<file path="src/rtl/run_ctrl_if.sv">
// run_ctrl_if: harness/core signal bundle for the run controller.
// master = harness + program-counter model, slave = run_ctrl.
// Harness side:  Start (req level), Ack, timeout, cycle_count, last_pc.
// Core side:     init, run (to core), halt, pc (from program counter).
interface run_ctrl_if #(
   parameter int PC_W  = 10,
   parameter int CNT_W = 16
);
   logic             Start;
   logic             halt;
   logic [PC_W-1:0]  pc;
   logic             init;
   logic             run;
   logic             Ack;
   logic             timeout;
   logic [CNT_W-1:0] cycle_count;
   logic [PC_W-1:0]  last_pc;

   modport master (
      output Start, halt, pc,
      input  init, run, Ack, timeout,
      input  cycle_count, last_pc
   );

   modport slave (
      input  Start, halt, pc,
      output init, run, Ack, timeout,
      output cycle_count, last_pc
   );
endinterface

</file>
<file path="src/rtl/run_ctrl.sv">
// run_ctrl: IDLE/INIT/RUN/DONE controller holding the core in init,
// releasing it to run, counting RUN cycles with a watchdog, and
// reporting completion on Ack.
// Ports: CLK, Reset (sync, active high), bus (run_ctrl_if.slave).
module run_ctrl #(
   parameter int INIT_CYCLES = 2,
   parameter int MAX_CYCLES  = 20000,
   parameter int CNT_W       = 16,
   parameter int PC_W        = 10
) (
   input logic       CLK,
   input logic       Reset,
   run_ctrl_if.slave bus
);

   typedef enum logic [1:0] {
      IDLE,
      INIT,
      RUN,
      DONE
   } state_t;

   localparam int IW = $clog2(INIT_CYCLES + 1);
   localparam logic [IW-1:0] INIT_MAX = IW'(INIT_CYCLES);

   localparam longint CNT_MAX = (64'd1 << CNT_W) - 1;
   // With a too-narrow counter the count saturates before the
   // watchdog value can be reached, so the compare is disabled.
   localparam bit WD_EN = (64'(MAX_CYCLES) <= CNT_MAX);
   localparam logic [CNT_W-1:0] WD_LAST = CNT_W'(MAX_CYCLES - 1);
   localparam logic [CNT_W-1:0] WD_VAL  = CNT_W'(MAX_CYCLES);

   if (!WD_EN) begin : g_wd_chk
      $warning("run_ctrl: MAX_CYCLES exceeds cycle_count range");
   end

   state_t           state_q;
   logic             init_q;
   logic             run_q;
   logic             ack_q;
   logic             to_q;
   logic [CNT_W-1:0] cyc_q;
   logic [CNT_W-1:0] cyc_d;
   logic [PC_W-1:0]  pc_q;
   logic [IW-1:0]    icnt_q;
   logic [IW-1:0]    icnt_d;
   logic             go_init;

   assign cyc_d = (cyc_q == '1) ? cyc_q : cyc_q + 1'b1;
   assign icnt_d = (icnt_q >= INIT_MAX) ? INIT_MAX
                                        : icnt_q + 1'b1;

   // Start restarts from any state except INIT, which just holds.
   assign go_init = bus.Start && (state_q != INIT);

   always_ff @(posedge CLK) begin
      if (Reset) begin
         state_q <= IDLE;
         init_q  <= 1'b1;
         run_q   <= 1'b0;
         ack_q   <= 1'b0;
         to_q    <= 1'b0;
         cyc_q   <= '0;
         pc_q    <= '0;
         icnt_q  <= '0;
      end else if (go_init) begin
         state_q <= INIT;
         init_q  <= 1'b1;
         run_q   <= 1'b0;
         ack_q   <= 1'b0;
         to_q    <= 1'b0;
         cyc_q   <= '0;
         pc_q    <= '0;
         icnt_q  <= '0;
      end else begin
         unique case (state_q)
            INIT: begin
               // icnt_d counts the INIT cycle now ending, giving a
               // dwell of exactly INIT_CYCLES when Start is low.
               icnt_q <= icnt_d;
               if (icnt_d >= INIT_MAX && !bus.Start) begin
                  state_q <= RUN;
                  init_q  <= 1'b0;
                  run_q   <= 1'b1;
               end
            end
            RUN: begin
               if (bus.halt) begin
                  state_q <= DONE;
                  run_q   <= 1'b0;
                  ack_q   <= 1'b1;
                  pc_q    <= bus.pc;
               end else if (WD_EN && cyc_q == WD_LAST) begin
                  state_q <= DONE;
                  run_q   <= 1'b0;
                  ack_q   <= 1'b1;
                  to_q    <= 1'b1;
                  pc_q    <= bus.pc;
                  cyc_q   <= WD_VAL;
               end else begin
                  cyc_q <= cyc_d;
               end
            end
            IDLE, DONE: begin
               state_q <= state_q;
            end
            default: begin
               state_q <= IDLE;
            end
         endcase
      end
   end

   assign bus.init        = init_q;
   assign bus.run         = run_q;
   assign bus.Ack         = ack_q;
   assign bus.timeout     = to_q;
   assign bus.cycle_count = cyc_q;
   assign bus.last_pc     = pc_q;

endmodule

</file>
<file path="src/flat_wrapper.sv">
// flat-port wrapper written by rule: the top's interface ports become plain ports
module run_ctrl_flat 
#(
   parameter int INIT_CYCLES = 2,
   parameter int MAX_CYCLES  = 20000,
   parameter int CNT_W       = 16,
   parameter int PC_W        = 10
)
  (CLK, Reset, bus_Start, bus_halt, bus_pc, bus_init, bus_run, bus_Ack, bus_timeout, bus_cycle_count, bus_last_pc);
  run_ctrl_if #(.PC_W(PC_W), .CNT_W(CNT_W)) bus_i ();
  input logic CLK;
  input logic Reset;
  input wire logic [$bits(bus_i.Start)-1:0] bus_Start;
  input wire logic [$bits(bus_i.halt)-1:0] bus_halt;
  input wire logic [$bits(bus_i.pc)-1:0] bus_pc;
  output wire logic [$bits(bus_i.init)-1:0] bus_init;
  output wire logic [$bits(bus_i.run)-1:0] bus_run;
  output wire logic [$bits(bus_i.Ack)-1:0] bus_Ack;
  output wire logic [$bits(bus_i.timeout)-1:0] bus_timeout;
  output wire logic [$bits(bus_i.cycle_count)-1:0] bus_cycle_count;
  output wire logic [$bits(bus_i.last_pc)-1:0] bus_last_pc;
  assign bus_i.Start = bus_Start;
  assign bus_i.halt = bus_halt;
  assign bus_i.pc = bus_pc;
  assign bus_init = bus_i.init;
  assign bus_run = bus_i.run;
  assign bus_Ack = bus_i.Ack;
  assign bus_timeout = bus_i.timeout;
  assign bus_cycle_count = bus_i.cycle_count;
  assign bus_last_pc = bus_i.last_pc;
  run_ctrl #(.INIT_CYCLES(INIT_CYCLES), .MAX_CYCLES(MAX_CYCLES), .CNT_W(CNT_W), .PC_W(PC_W)) u_core (.CLK(CLK), .Reset(Reset), .bus(bus_i));
endmodule
</file>
<file path="config.mk">
export PLATFORM = ihp-sg13g2
export DESIGN_NAME = run_ctrl_flat
export DESIGN_NICKNAME = d
export VERILOG_FILES = /design/src/rtl/run_ctrl_if.sv /design/src/rtl/run_ctrl.sv /design/src/flat_wrapper.sv
export SDC_FILE = /design/constraint.sdc
export NUM_CORES = 1
export LEC_CHECK = 0
export BUFFER_PORTS_ARGS = -buffer_cell sg13g2_buf_2
export CAP_MARGIN = 20
export CORE_UTILIZATION = 54
export DETAILED_ROUTE_END_ITERATION = 6
export GPL_ROUTABILITY_DRIVEN = 0
export PLACE_DENSITY = 0.8
export SLEW_MARGIN = 40
export SYNTH_ARGS = -nofsm -noshare
export SYNTH_HDL_FRONTEND = slang
export SYNTH_SLANG_ARGS = --single-unit
export TNS_END_PERCENT = 30
</file>
<file path="constraint.sdc">
create_clock -name CLK -period 1.2 [get_ports CLK]
set_input_delay 0.06 -clock CLK [delete_from_list [all_inputs] [get_ports CLK]]
set_output_delay 0.06 -clock CLK [all_outputs]
set_load 0.01 [all_outputs]
</file>
<file path="ihp-sg13g2_excerpts/config.mk">
# Excerpt of ihp-sg13g2/config.mk
# The design's config.mk overrides what is set with ?=.
export DONT_USE_CELLS += \
sg13g2_lgcp_1 \
sg13g2_sighold \
sg13g2_slgcp_1 \
sg13g2_dfrbp_2
export IO_PLACER_V ?= Metal2
export IO_PLACER_H ?= Metal3
export CORE_MARGIN ?= 17.5
export PLACE_DENSITY ?= 0.65
export MIN_ROUTING_LAYER    ?= Metal2
export MAX_ROUTING_LAYER    ?= Metal5
</file>
<file path="ihp-sg13g2_excerpts/tech.lef">
# Excerpt of ihp-sg13g2/lef/sg13g2_tech.lef
LAYER Metal1
  TYPE ROUTING ;
  DIRECTION HORIZONTAL ;
  PITCH 0.42 ;
  WIDTH 0.16 ;
END Metal1
LAYER Metal2
  TYPE ROUTING ;
  DIRECTION VERTICAL ;
  PITCH 0.48 ;
  WIDTH 0.20 ;
END Metal2
LAYER Metal3
  TYPE ROUTING ;
  DIRECTION HORIZONTAL ;
  PITCH 0.42 ;
  WIDTH 0.20 ;
END Metal3
LAYER Metal4
  TYPE ROUTING ;
  DIRECTION VERTICAL ;
  PITCH 0.48 ;
  WIDTH 0.20 ;
END Metal4
LAYER Metal5
  TYPE ROUTING ;
  DIRECTION HORIZONTAL ;
  PITCH 0.42 ;
  WIDTH 0.20 ;
END Metal5
# Excerpt of ihp-sg13g2/lef/sg13g2_stdcell.lef
SITE CoreSite
  CLASS CORE ;
  SIZE 0.48 BY 3.78 ;
END CoreSite
</file>
<file path="ihp-sg13g2_excerpts/setRC.tcl">
# Excerpt of ihp-sg13g2/setRC.tcl
# Resistance in kohm and capacitance in pF, per um of wire. Final timing uses extracted values instead.
set_layer_rc -layer Metal2 -resistance 2.53519E-03 -capacitance 1.69121E-04
set_layer_rc -layer Metal3 -resistance 1.54329E-03 -capacitance 1.82832E-04
set_layer_rc -layer Metal4 -resistance 6.31424E-04 -capacitance 1.66454E-04
set_layer_rc -layer Metal5 -resistance 6.84051E-04 -capacitance 8.57431E-05
set_wire_rc -signal -resistance 2.07259E-03 -capacitance 1.73072E-04
set_wire_rc -clock -resistance 2.48603E-03 -capacitance 1.44812E-04
</file>
<file path="ihp-sg13g2_excerpts/cells.lib">
/* An excerpt, not the whole library; the values are those that the flow read. Cells: for some kinds
   of gate, the type with the most instances after synthesis of the first run. Some cells of the
   worst setup path after synthesis of the first run are included. Delay tables are given for some
   arcs of that path, cut to the rows and columns near its slews and loads. Of an arc's conditions,
   only those that set its delay on the path are kept. Everything else is left out. */
/* ihp-sg13g2/lib/sg13g2_stdcell_typ_1p20V_25C.lib */
library (sg13g2_stdcell_typ_1p20V_25C) {
  delay_model : table_lookup;
  capacitive_load_unit (1,pf);
  leakage_power_unit : "1pW";
  time_unit : "1ns";
  voltage_unit : "1V";
  nom_temperature : 25;
  nom_voltage : 1.2;
  operating_conditions (sg13g2_stdcell_typ_1p20V_25C) {
    process : 1;
    temperature : 25;
    voltage : 1.2;
  }
  lu_table_template (TIMING_DELAY_7x7ds1) {
    variable_1 : input_net_transition;
    variable_2 : total_output_net_capacitance;
  }
  cell (sg13g2_and2_1) {
    area : 9.072;
    cell_leakage_power : 137.61;
    pin (X) {
      direction : "output";
      function : "(A*B)";
    }
    pin (A) {
      direction : "input";
      capacitance : 0.00254256;
    }
    pin (B) {
      direction : "input";
      capacitance : 0.00253612;
    }
  }
  cell (sg13g2_and4_1) {
    area : 14.5152;
    pin (X) {
      direction : "output";
      function : "(A*B*C*D)";
      timing () {
        related_pin : "C";
        timing_sense : positive_unate;
        timing_type : combinational;
        cell_rise (TIMING_DELAY_7x7ds1) {
          index_1 ("0.0186, 0.0966, 0.174");
          index_2 ("0.001, 0.0234");
          values ( \
            "0.135677, 0.218892", \
            "0.163985, 0.247489", \
            "0.185561, 0.270213" \
          );
        }
      }
    }
    pin (A) {
      direction : "input";
      capacitance : 0.00236977;
    }
    pin (B) {
      direction : "input";
      capacitance : 0.00249579;
    }
    pin (C) {
      direction : "input";
      capacitance : 0.00249119;
    }
    pin (D) {
      direction : "input";
      capacitance : 0.00249915;
    }
  }
  cell (sg13g2_dfrbpq_1) {
    area : 48.9888;
    cell_leakage_power : 510.516;
    pin (Q) {
      direction : "output";
      function : "IQ";
      timing () {
        related_pin : "CLK";
        timing_sense : non_unate;
        timing_type : rising_edge;
        cell_rise (TIMING_DELAY_7x7ds1) {
          index_1 ("0.0186, 0.0966");
          index_2 ("0.001, 0.0234");
          values ( \
            "0.156312, 0.221556", \
            "0.193883, 0.259702" \
          );
        }
      }
    }
    pin (CLK) {
      direction : "input";
      capacitance : 0.00276968;
    }
    pin (D) {
      direction : "input";
      capacitance : 0.00141962;
    }
    pin (RESET_B) {
      direction : "input";
      capacitance : 0.00508666;
    }
    ff (IQ,IQN) {
      clear : "RESET_B'";
      clocked_on : "CLK";
      next_state : "D";
    }
  }
  cell (sg13g2_mux2_1) {
    area : 18.144;
    cell_leakage_power : 246.339;
    pin (X) {
      direction : "output";
      function : "(!S*A0)+(S*A1)";
      timing () {
        related_pin : "S";
        timing_sense : negative_unate;
        timing_type : combinational;
        when : "(A0 * !A1)";
        cell_fall (TIMING_DELAY_7x7ds1) {
          index_1 ("0.0966, 0.174");
          index_2 ("0.001, 0.0234");
          values ( \
            "0.171992, 0.237997", \
            "0.193266, 0.259153" \
          );
        }
      }
    }
    pin (A0) {
      direction : "input";
      capacitance : 0.00278055;
    }
    pin (A1) {
      direction : "input";
      capacitance : 0.00288461;
    }
    pin (S) {
      direction : "input";
      capacitance : 0.00505031;
    }
  }
  cell (sg13g2_nand4_1) {
    area : 10.8864;
    pin (Y) {
      direction : "output";
      function : "!(A*B*C*D)";
      timing () {
        related_pin : "D";
        timing_sense : negative_unate;
        timing_type : combinational;
        cell_fall (TIMING_DELAY_7x7ds1) {
          index_1 ("0.0186, 0.0966, 0.174");
          index_2 ("0.001, 0.0234");
          values ( \
            "0.0829563, 0.26089", \
            "0.108794, 0.289985", \
            "0.1265, 0.313436" \
          );
        }
      }
    }
    pin (A) {
      direction : "input";
      capacitance : 0.00287103;
    }
    pin (B) {
      direction : "input";
      capacitance : 0.00301034;
    }
    pin (C) {
      direction : "input";
      capacitance : 0.00302907;
    }
    pin (D) {
      direction : "input";
      capacitance : 0.00299934;
    }
  }
  cell (sg13g2_nor2_1) {
    area : 7.2576;
    cell_leakage_power : 82.9235;
    pin (Y) {
      direction : "output";
      function : "!(A+B)";
    }
    pin (A) {
      direction : "input";
      capacitance : 0.00304068;
    }
    pin (B) {
      direction : "input";
      capacitance : 0.00291906;
    }
  }
}
</file>
# Word level (Yosys, flattened, before mapping)
# Index checks and enable logic that the tools add are counted.
[word_totals]
in_bits = 14
mem_bits_rw = 0
memories = 0
word_cells = 58
reg_bits = 34
romBits = 0
latch_bits = 0
output_inout_bits = 30
[classes]
n_bitwise = 2
shifts = 0
n_mul = 0
n_eq_ne = 12
magnitude_cmp = 2
n_addsub = 2
reduce_logical = 15
mux = 16
n_div = 0
[ops]
columns = ["op", "count"]
rows = [
  ["16-bit 2-to-1 mux", 2],
  ["10-bit 2-to-1 mux", 2],
  ["16-bit by 1-bit adder with 16-bit output (second input constant)", 1],
  ["16-bit by 15-bit equality test with 1-bit output (second input constant)", 1],
  ["16-bit equality test (second input constant)", 1],
  ["3-bit AND reduction", 5],
  ["2-bit 2-to-1 mux", 4],
  ["1-bit 2-to-1 mux", 6],
  ["2-bit by 1-bit inequality test with 1-bit output (second input constant)", 3],
  ["2-bit equality test (second input constant)", 2],
  ["2-bit >= comparator (second input constant)", 2],
  ["4-bit by 2-bit inequality test with 1-bit output (second input constant)", 1],
  ["2-bit case mux with 2 select lines", 1],
  ["2-bit AND reduction", 2],
  ["2-bit nonzero test", 2],
  ["2-bit OR reduction", 2],
  ["3-bit by 1-bit inequality test with 1-bit output (second input constant)", 1],
  ["3-bit by 2-bit inequality test with 1-bit output (second input constant)", 1],
  ["2-bit by 1-bit adder with 2-bit output (second input constant)", 1],
  ["2-bit by 1-bit equality test with 1-bit output (second input constant)", 1],
  ["1-bit logical AND", 2],
  ["2-bit zero test", 1],
  ["2-bit inequality test (second input constant)", 1],
  ["1-bit NOT", 2],
  ["2 further kinds", 2],
]

# Logic depth before layout (Yosys ltp)
# Gate-level depths: netlist of the first run.
[logic_depth]
depth_word = 7
mapped_depth = 6
depth_no_buf = 4

# Least setup slack after synthesis of the first run
# No wires, ideal clock.
[synth_path]
kind = "flip-flop to flip-flop"
start = "register u_core.cyc_q[2] (netlist: u_core.bus.cycle_count[2])"
end = "register u_core.cyc_q[11] (netlist: u_core.bus.cycle_count[11])"
setup_ps = 122
required_ps = 1078
path_stages_with_launch = 6
path_buffers = 1
arrival_ps = 1065
slack_ps = 13
period_less_slack_ps = 1187
cell_sequence = "dfrbpq_1 and4_1 nand4_1 buf_4 nor4_1 mux2_1"
[synth_between]
elab_chain_cells = 3
elab_cells_between_ends = 7
cone_classes = "add/sub (1); eq/ne (3); mux (2); reduce/logical (1)"
[synth_lines]
columns = ["item", "line", "rtl"]
rows = [
  ["from (decl)", "run_ctrl.sv:42", "logic [CNT_W-1:0] cyc_q;"],
  ["from (signal assigned)", "run_ctrl.sv:101", "cyc_q <= cyc_d;"],
  ["16-bit by 1-bit adder with 16-bit output (tied with other cells)", "run_ctrl.sv:49", "assign cyc_d = (cyc_q == '1) ? cyc_q : cyc_q + 1'b1;"],
  ["16-bit 2-to-1 mux / 2-bit inequality test (equally long branches)", "n/a", ""],
  ["16-bit 2-to-1 mux / 3-bit AND reduction (equally long branches)", "n/a", ""],
]
# Parallel ways exist; a longest one is shown, timed or not. The select of a mux whose other input is x is not followed.
# A chain may end at the register's enable or synchronous reset.

# Worst setup path in the final report of the first run
[layout_path]
start = "register u_core.cyc_q[3] (netlist: u_core.bus.cycle_count[3])"
end = "register u_core.cyc_q[11] (netlist: u_core.bus.cycle_count[11])"
# The elaborated chain is that of the path after synthesis.

# The excerpt's cells in the synthesized netlist of the first run
[synth_cell_usage]
columns = ["lib_cell", "count", "total_area_um2"]
rows = [
  ["dfrbpq_1", 34, 1665.6],
  ["and2_1", 30, 272.2],
  ["mux2_1", 20, 362.9],
  ["nor2_1", 19, 137.9],
  ["nand4_1", 4, 43.5],
  ["and4_1", 3, 43.5],
  ["other types (20)", 83, 789.3],
  ["total", 193, 3314.9],
]

# Slew, load and delay along the worst setup path after synthesis of the first run
# No wires, ideal clock.
[synth_launch]
kind = "flip-flop to flip-flop"
launch_clk_at_ns = 0.0000
[synth_arcs]
columns = ["lib_cell", "arc", "edges", "in_slew_ns", "output_load_pF", "cell_delay_ns"]
rows = [
  ["dfrbpq_1", "CLK -> Q", "rise -> rise", 0.0000, 0.0210, 0.2055],
  ["and4_1", "C -> X", "rise -> rise", 0.0939, 0.0139, 0.2112],
  ["nand4_1", "D -> Y", "rise -> fall", 0.0811, 0.0089, 0.1675],
  ["buf_4", "A -> X", "fall -> fall", 0.1420, 0.0296, 0.1348],
  ["nor4_1", "C -> Y", "fall -> rise", 0.0413, 0.0051, 0.1535],
  ["mux2_1", "S -> X", "rise -> fall", 0.1667, 0.0014, 0.1925],
]
[synth_capture]
arrival_ns = 1.0650
required_ns = 1.0782
slack_ns = 0.0132

==> results of run 1 <==
## worst register-to-register path, stage by stage (launching register included)
cell and delay, ns:
dfrbpq_1 0.18, and4_2 0.21, nand4_1 0.11, buf_4 0.13, nor4_1 0.18, mux2_1 0.20
## per-layer routing
layer,vias to the layer above,global-route usage (%)
Metal1,890,-
Metal2,670,19.3
Metal3,46,9.95
Metal4,4,0.416
Metal5,-,0
## flip-flops by register name, indices dropped and copies added, names as in the netlist
register / cells
u_core.bus.Ack: 1
u_core.bus.cycle_count: 16
u_core.bus.init: 1
u_core.bus.last_pc: 10
u_core.bus.run: 1
u_core.bus.timeout: 1
u_core.icnt_q: 2
u_core.state_q: 2
## area by class of cell
class / count / area [um2]
clock buffer: 9 / 131
clock inverter: 6 / 32.7
fill: 277 / 1530
sequential: 34 / 1670
multi-input combinational: 140 / 1530
timing repair buffer: 76 / 688
tie: 34 / 247
inverter: 10 / 54.4
## worst min path at each step
stage | depth (start not counted) | to | startpoint | slack (ns)
after floorplan | 2 | u_core.state_q[0] | Reset | 0.17
after global placement | 3 | u_core.state_q[0] | Reset | 0.25
after detailed placement | 3 | u_core.state_q[0] | Reset | 0.25
after CTS | 3 | u_core.state_q[0] | Reset | 0.02
after global routing | 3 | u_core.state_q[0] | Reset | 0.009
final | 3 | u_core.state_q[0] | Reset | 0.03
## power breakdown
group | total, mW | switching, mW | internal, mW
Sequential | 1.54 | 0.00353 | 1.53
Combinational | 0.0966 | 0.0577 | 0.0388
Clock | 0.557 | 0.268 | 0.289
## logic make-up after synthesis
kind of cell | count (synthesis)
AOI/OAI and AO/OA | 23
buffers and inverters | 18
DFF | 34
muxes | 20
other | 1
and+or+nand+nor | 97
## synthesized netlist by cell type (all sizes together)
library cell	instances	area share [%]
a21o	2	0.77
a21oi	15	4.1
a221oi	1	0.44
and2	30	8.2
and3	1	0.38
and4	3	1.3
buf	8	2.2
dfrbpq	34	50
inv	10	1.6
mux2	20	11
nand2	10	2.2
nand2b	3	0.82
nand3	5	1.4
nand4	4	1.3
nor2	19	4.2
nor2b	1	0.38
nor3	8	2.4
nor4	8	3.6
o21ai	5	1.4
or2	2	0.55
or4	3	1.4
tiehi	1	0.22
## timing repair
action,CTS,global route
endpoints found under the setup margin,0,24
hold endpoints to repair,0,0
gates resized for setup,0,7
setup buffers,0,3
## metrics by stage
stage | setup TNS (ns) | setup WS, ns | hold WS, ns | total power, mW
6_report | 0 | 0.0756 | 0.0330 | 2.19
5_1_grt | -0.0216 | -0.0155 | 0.00898 | 2.27
4_1_cts | 0 | 0.0115 | 0.0165 | 2.21
3_5_place_dp | 0 | 0.0230 | 0.254 | 1.65
3_3_place_gp | 0 | 0.0242 | 0.253 | 1.65
2_1_floorplan | 0 | 0.0132 | 0.174 | 1.61
==> metrics.md, run 1 <==
| Metric | Value |
|---|---|
| Die W | 113 um |
| Hold Crit Class | primary input to flop |
| Initial antenna violation count | 0 |
| Max Fclk | between 800 and 900 MHz |
| CTS root buf | buf_4 |
| Post-synthesis simple-gate area fraction | roughly 28% |
| Starting density of the core | 56.4% |
| Ant diodes | 0 |
| DRT antenna net count | 0 |
| Total Wirelength | 6290 um |
| Syn Area/Cell | 17.2 um2 |
| Worst Setup SP | u_core.bus.cycle_count[3] |
| Metal2 Wirelength | ~3600 um |
| Final instance area | 4350 um2 |
| Final Hold Fails | 0 |
| Status | finished, final reports clean |
| Worst path top cell family by delay | simple AND/OR/NAND/NOR gates |
| Grt total ovfl | 0 |
| Ys Warns | 1 |
| Peak supply drop | 3.78 mV |
| First-pass GRT wire length | between 9000 and 10000 um |
| Slowest stage cell, crit path | and4_2 |
| Worst path required time | 1.30 ns |
| Hold_buf cts | 0 |
| # IOs | 44 |
| WL Metal3 | 2450 um |
| Area after DPL | 4130 um2 |
| Total of max-cap violations | 0 |
| Arrival @ worst endpoint | between 1 and 1.5 ns |
| Clock skew after layout | 0.00357 ns |
| Crit path launch type | flop |
| Largest family of logic cells by synthesized area | simple AND/OR/NAND/NOR gates |
| Synth unique cells | 26 |
| Worst-path maximum fanout | 8 |
| Clock Path Buffers | 2 |
| Most common cell after layout, fill and taps aside | buf_2 |
| Final Util | 74.0% |
| N_taps | 0 |
| CTS sink cnt | 34 |
| Reg2reg setup slack | 0.08 ns |
| Pins over their fanout limit | 0 |
| Crit-path max cell delay | 0.21 ns |
| Placeable Area | 5880 um2 |
| TritonCTS clock tree | built |
| Final Max Slew Viols | 0 |
| Seq cells post-synth | 34 |
| Die height | 113 um |
| WS Path Type | flop to flop |
| Synth Cell Area | 3310 um2 |
| Gate Count Post-Synth | 193 |
| CTS buffer count | 9 |
| CP Depth | 5 |
| Drt pass-1 iters | 4 |
| Most frequent cells in the layout | buf_2, dfrbpq_1, tiehi |
| Tightest Pin Transition | approximately 0.23 ns |
| Clock Latency Late Sink | 0.22 ns |
| Non-Filler Instances | 309 |
| Slew margin rel. | roughly nine tenths |
| CP endpoint | u_core.bus.cycle_count[11] |
| 1st-iter DRT viols | 82 |
| Reg-to-Reg End | u_core.bus.cycle_count[11] |
| Worst R2R Path Depth | 5 |
| Lkg Pwr | 118 nW |
| Area grow syn2layout | 31.3% |
| Pwr dens | 504 nW/um2 |
| Min cycle time layout | 1.12 ns |
| Reg2reg start | u_core.bus.cycle_count[3] |
| Dpl cells | 291 |
| Mux contribution to synthesized area | 10.9% |
| Tot GR Track Use | 7.10% |
| Hpwl dp | between 4000 and 5000 um |
| Rows | 20 |
| Largest net degree at the start of global routing | 9 |
| Reg clk slew, reported paths | roughly 0.040 ns |
| Wire per inst | ~20 um |
| Residual DRC | 0 |
| Crit path buf inv count | 1 |
| Top Metal Used | Metal5 |
| Seq/Total Area, Yosys | 50.2% |
| Area share of xor/xnor cells in the synthesized design | 0% |
| Vias per inst | 5.21 |
| Vias after detailed routing | 1610 |
| Critical path, cell by cell | and4_2, nand4_1, buf_4, nor4_1, mux2_1 |
| Full die area | around 13000 um2 |
| I/O Buffers | 43 |
| DR WL Metal4 | 259 um |
| H-tree depth | 3 |
| Critical path endpoint category | flop |
| Compound-cell area share of the yosys netlist | 6.68% |
| Tcrit/Tclk final | between 90% and 100% |
| Proportion of layout cells with a drive suffix above 1 | between 20% and 30% |
| Number of global-route vias before repair | ~1700 |
| Nets | 319 |
| Final setup fails | 0 |
No activity file was read; power rests on OpenSTA's default activity.
==> inputs of run 2 (changes only) <==
- ABC_AREA: default -> 1
- PLACE_DENSITY: 0.8 -> 0.81
==> metrics.md, run 2 <==
| Metric | Value |
|---|---|
| Reg2reg setup slack | -0.31 ns |
| Area grow syn2layout | 42.6% |
| Full die area | between 10000 and 15000 um2 |
| Synth area leaders | dfrbpq_1, a21oi_1, nand2_1, inv_1, o21ai_1 |
| Tot GR Track Use | 7.90% |
| Lkg Pwr | 88.2 nW |
| Min cycle time layout | roughly 1.5 ns |
| Grt total ovfl | 0 |
| Yosys top cell area share | 54.1% |
| Synth area leader | dfrbpq_1 |
| Vias after detailed routing | 1776 |
| Syn Area/Cell | ~15 um2 |
| Total Wirelength | 6890 um |
| Worst path required time | 1.30 ns |
| Slew margin rel. | 92.3% |
| Critical path endpoint category | flop |
| Number of global-route vias before repair | 1743 |
| Most frequent cells in the layout | buf_1, buf_2, inv_1 |
| TritonCTS clock tree | built |
| Status | finished with violations |
| Area share of xor/xnor cells in the synthesized design | about 2.4% |
| Max Fclk | 664 MHz |
| WL Metal3 | 2690 um |
| DR WL Metal4 | 236 um |
| Top Metal Used | Metal4 |
| N_taps | 0 |
| Placeable Area | between 5000 and 6000 um2 |
| Slowest stage cell, crit path | nand4_1 |
| Gate Count Post-Synth | 205 |
| Die W | about 110 um |
| # IOs | 44 |
| Ys flop type | dfrbpq_1 |
| Reg2reg start | u_core.bus.cycle_count[0] |
| Max reg flops | 16 |
| Vias per inst | approximately 5 |
| Clock skew after layout | 0.00424 ns |
| Largest family of logic cells by synthesized area | simple AND/OR/NAND/NOR gates |
| Ys Warns | 1 |
| Clock Path Buffers | 2 |
| Hold_sp | Reset |
| Starting density of the core | 57.3% |
| CTS sink cnt | 34 |
| Final instance area | 4390 um2 |
| Largest net degree at the start of global routing | 9 |
| I/O Buffers | 43 |
| Initial antenna violation count | 0 |
| CP endpoint | u_core.bus.cycle_count[1] |
| First-pass GRT wire length | ~11000 um |
| CTS root buf | buf_4 |
| CP Depth | 10 |
| Hpwl dp | 4710 um |
| Clock Latency Late Sink | 0.22 ns |
| Commonest cells in the netlist | inv_1, dfrbpq_1, nand2_1, a21oi_1, o21ai_1 |
| Post-synthesis simple-gate area fraction | 20.8% |
| Final setup fails | 29 |
| Pins over their fanout limit | 0 |
| Worst path top cell family by delay | simple AND/OR/NAND/NOR gates |
| Final Util | 81.7% |
| Crit-path max cell delay | 0.21 ns |
| WS Path Type | flop to flop |
| Ant diodes | 0 |
| DP Worst Slack | -0.332 ns |
| Peak supply drop | 6.04 mV |
| Seq/Total Area, Yosys | 54.1% |
| Hold Crit Class | primary input to flop |
| Pwr dens | 500 nW/um2 |
| 1st-iter DRT viols | 85 |
| Synth Cell Area | 3080 um2 |
| Critical path, cell by cell | nand3_1, nor3_2, nand4_1, nor3_2, nand4_1, buf_4, buf_8, nand3_1, nand2_1, nor2b_1 |
| Metal2 Wirelength | slightly below 4000 um |
| Crit path launch type | flop |
| RSZ-0062 raised after global routing | true |
| Worst-path maximum fanout | 7 |
| Total of max-cap violations | 0 |
| Worst setup margin | -0.307 ns |
| Final Max Slew Viols | 0 |
| Nets | between 300 and 400 |
| Final Hold Fails | 0 |
| Tcrit/Tclk final | 126% |
| Die height | 111 um |
| Worst Setup SP | u_core.bus.cycle_count[0] |
| CTS buffer count | 9 |
| Area after DPL | around 4000 um2 |
| H-tree depth | 3 |
| Dpl cells | 313 |
| Tightest Pin Transition | 0.192 ns |
| Drt pass-1 iters | 4 |
| Most common cell after layout, fill and taps aside | buf_1 |
| Top-count cell post-synth | inv_1 |
| Proportion of layout cells with a drive suffix above 1 | between 20% and 30% |
| DRT antenna net count | 0 |
| Mux contribution to synthesized area | 0% |
| Synth unique cells | 22 |
| Worst R2R Path Depth | 10 |
| Wire per inst | about 20 um |
| Failing checks | setup timing |
| Hold_buf cts | 0 |
| Rows | 19 |
| Non-Filler Instances | 347 |
| Reg-to-Reg End | u_core.bus.cycle_count[1] |
| Reg clk slew, reported paths | 0.04 ns |
| Arrival @ worst endpoint | 1.61 ns |
| Seq cells post-synth | 34 |
| Compound-cell area share of the yosys netlist | 12.8% |
| Residual DRC | 0 |
| Crit path buf inv count | 2 |
-- run 2: changes by cell type after synthesis, moves of 8 or more --
cell	previous run	this run
o21ai_1	5	13
mux2_1	20	0
nand2_1	10	30
a21oi_1	15	29
inv_1	10	38
and2_1	30	0
-- run 2: report_power, final --
group          total, mW  switching [mW]  internal (mW)
logic             0.0836          0.0548         0.0288
registers           1.54         0.00300           1.54
clock network      0.574           0.284          0.290
total               2.20           0.342           1.85
-- run 2: worst min-delay path by stage --
| stage | to | slack [ns] | cells past startpoint |
|---|---|---|---|
| finish | u_core.state_q[0] | 0.03 | 3 |
| global route | u_core.state_q[0] | 0.005 | 3 |
| detailed placement | u_core.state_q[0] | 0.25 | 3 |
| CTS | u_core.state_q[0] | 0.01 | 3 |
| floorplan | u_core.state_q[0] | 0.17 | 2 |
| global placement | u_core.state_q[0] | 0.24 | 3 |
-- run 2: per-stage QoR --
| step | setup TNS (ns) | hold WS (ns) | power (mW) |
|---|---|---|---|
| finish | -5.39 | 0.0320 | 2.20 |
| global route | -8.19 | 0.00548 | 2.27 |
| CTS | -2.86 | 0.0124 | 2.20 |
| detailed placement | -3.66 | 0.251 | 1.63 |
| global placement | -2.15 | 0.244 | 1.63 |
| floorplan | -4.15 | 0.171 | 1.60 |
-- run 2: timing repair --
| action | CTS | global route |
|---|---|---|
| resized for setup | 18 | 14 |
| setup buffers | 14 | 9 |
| pin swaps | 6 | 10 |
| gates cloned | 0 | 0 |
| endpoints found under the setup margin | 29 | 29 |
-- run 2: worst register-to-register path, delay by kind of cell, from the launching register on --
family	cells	stage delay [ns]
buffers and inverters	2	0.23
DFF	1	0.19
and+or+nand+nor	8	0.97
-- run 2: cells by family after synthesis --
kind of cell,after synthesis
buffers and inverters,47
flip-flops,34
AO/OA/AOI/OAI,43
other,1
AND/OR/NAND/NOR,75
XOR/XNOR,5
-- run 2: layer usage --
metal   up-vias  global-route usage [%]
Metal5        -                       0
Metal4        0                   0.315
Metal3       51                    11.1
Metal2      797                    21.6
Metal1      928                       -
-- run 2: cell type report --
type                            instances  area (um2)
Tie cell                               34         247
Inverter                               38         207
Clock buffer                            9         131
Multi-Input combinational cell        123        1220
Timing Repair Buffer                  103         889
Clock inverter                          6        32.7
Fill cell                             224         983
Sequential cell                        34        1670
==> inputs of run 3 (changes only) <==
- PLACE_DENSITY: 0.81 -> 0.91
==> metrics.md, run 3 (synthesized netlist as in run 2, its figures left out) <==
| Metric | Value |
|---|---|
| Vias after detailed routing | 1801 |
| Clock skew after layout | 0.0105 ns |
| Die height | around 110 um |
| Ant diodes | 0 |
| Critical path, cell by cell | nand3_1, buf_1, nor3_2, nand4_1, buf_2, nor3_2, nand4_1, buf_4, nand2_2, buf_1, a21oi_1 |
| Final setup fails | 30 |
| RSZ-0062 raised after global routing | true |
| Dpl cells | between 300 and 400 |
| Worst path top cell family by delay | simple AND/OR/NAND/NOR gates |
| Initial antenna violation count | 0 |
| DR WL Metal4 | 644 um |
| Area of the multi-input gates | roughly 1200 um2 |
| Reg2reg start | u_core.bus.cycle_count[0] |
| Largest net degree at the start of global routing | 9 |
| Worst path required time | about 1.3 ns |
| Slew margin rel. | 90.0% |
| Placeable Area | 5380 um2 |
| Total of max-cap violations | 0 |
| Area grow syn2layout | 42.0% |
| Most frequent cells in the layout | buf_1, buf_2, inv_1 |
| Slowest stage cell, crit path | dfrbpq_2 |
| Worst setup margin | -0.273 ns |
| Most common cell after layout, fill and taps aside | buf_1 |
| Number of global-route vias before repair | about 1800 |
| WS Path Type | flop to flop |
| Top Metal Used | Metal4 |
| First-pass GRT wire length | 11100 um |
| Vias per inst | 5.22 |
| Metal2 Wirelength | 3730 um |
| Nets | 355 |
| Grt total ovfl | 0 |
| Reg clk slew, reported paths | 0.04 ns |
| Reg-to-Reg End | u_core.bus.cycle_count[0] |
| Tcrit/Tclk final | 123% |
| Tightest Pin Transition | 0.250 ns |
| N_taps | 0 |
| Min cycle time layout | about 1.5 ns |
| Drt pass-1 iters | 4 |
| FF+latch area | 1670 um2 |
| Full die area | between 10000 and 15000 um2 |
| Peak supply drop | 8.50 mV |
| Proportion of layout cells with a drive suffix above 1 | ~27% |
| WL Metal3 | between 2000 and 3000 um |
| CTS sink cnt | 34 |
| CTS root buf | buf_4 |
| Lkg Pwr | 91.1 nW |
| Status | finished with violations |
| # IOs | 44 |
| I/O Buffers | 43 |
| Tot GR Track Use | 8.33% |
| Residual DRC | 0 |
| DRT antenna net count | 0 |
| Worst R2R Path Depth | 11 |
| 1st-iter DRT viols | 130 |
| Final Max Slew Viols | 0 |
| Failing checks | setup timing |
| Non-Filler Instances | 345 |
| Hold Path End | u_core.state_q[0] |
| Clock Latency Late Sink | 0.22 ns |
| Hold_sp | Reset |
| TritonCTS clock tree | built |
| Crit path buf inv count | 4 |
| Wire per inst | 20.4 um |
| Pins over their fanout limit | 0 |
| Starting density of the core | 57.3% |
| Crit path launch type | flop |
| Filler Cells Inserted | 217 |
| Final setup TNS | -6.45 ns |
| Max reg flops | 16 |
| Rows | 19 |
| Die W | roughly 110 um |
| WHS Path Cells | 3 |
| Clock Path Buffers | 2 |
| Hpwl dp | 4840 um |
| Arrival @ worst endpoint | 1.57 ns |
| Final Hold Fails | 0 |
| Final Util | between 80 and 90% |
| CTS buffer count | 9 |
| Crit-path max cell delay | 0.19 ns |
| Max Fclk | 679 MHz |
| Critical path endpoint category | flop |
| H-tree depth | 3 |
| Reg2reg setup slack | -0.27 ns |
| Total Wirelength | roughly 7000 um |
| Worst-path maximum fanout | 8 |
| Pwr dens | between 500 and 600 nW/um2 |
| Hold Crit Class | primary input to flop |
| Hold WS | 0.0230 ns |
==> run 3: cell count changes in the layout (fill, tap and decap cells not counted) <==
| cell | delta |
|---|---|
| buf_1 | -1 |
| buf_2 | -1 |
| nand2_1 | -2 |
| a21oi_2 | -2 |
| nand2_2 | +2 |
| a21oi_1 | +2 |
==> run 3: worst min-delay path: stages <==
cell and delay, ns:
buf_2 0.06, nand2b_1 0.06, a21oi_1 0.03
==> run 3: metrics by stage <==
stage / total power, mW / cell area [um2] / setup slack (ns)
after global routing: 2.27 / 4370 / -0.377
after detailed placement: 1.63 / 3970 / -0.224
final: 2.19 / 4370 / -0.273
after global placement: 1.63 / 3970 / -0.116
after CTS: 2.20 / 4300 / -0.187
after floorplan: 1.60 / 3330 / -0.239
==> run 3: worst max-delay path by stage <==
stage	start	to	cells after the start
2_1_floorplan	u_core.bus.cycle_count[1]	u_core.bus.cycle_count[4]	10
3_3_place_gp	u_core.bus.cycle_count[2]	u_core.bus.last_pc[1]	10
3_5_place_dp	u_core.bus.cycle_count[2]	u_core.bus.last_pc[8]	10
4_1_cts	u_core.bus.cycle_count[2]	u_core.bus.last_pc[8]	11
5_1_grt	u_core.bus.cycle_count[0]	u_core.bus.cycle_count[0]	11
6_report	u_core.bus.cycle_count[0]	u_core.bus.cycle_count[0]	11
==> run 3: area by class of cell <==
| cell class | count | share of cell area [%] |
|---|---|---|
| Sequential cell | 34 | 38.2 |
| Multi-Input combinational cell | 123 | 27.7 |
| Timing Repair Buffer | 101 | 20.0 |
| Tie cell | 34 | 5.64 |
| Inverter | 38 | 4.73 |
| Clock buffer | 9 | 2.99 |
| Clock inverter | 6 | 0.747 |
==> run 3: power breakdown <==
group | switching, mW | internal [mW]
Combinational | 0.0520 | 0.0281
Sequential | 0.00339 | 1.54
Clock | 0.280 | 0.290
==> run 3: routing by layer <==
| metal | track usage [%] | vias to the layer above |
|---|---|---|
| Metal1 | - | 925 |
| Metal2 | 23.3 | 764 |
| Metal3 | 11.2 | 112 |
| Metal4 | 0.512 | 0 |
| Metal5 | 0 | - |
==> run 3: timing repair <==
item / CTS / global route
pin swaps: 5 / 4
hold buffers: 0 / 0
setup endpoints to repair: 30 / 30
resized for setup: 9 / 15
setup buffers: 18 / 3
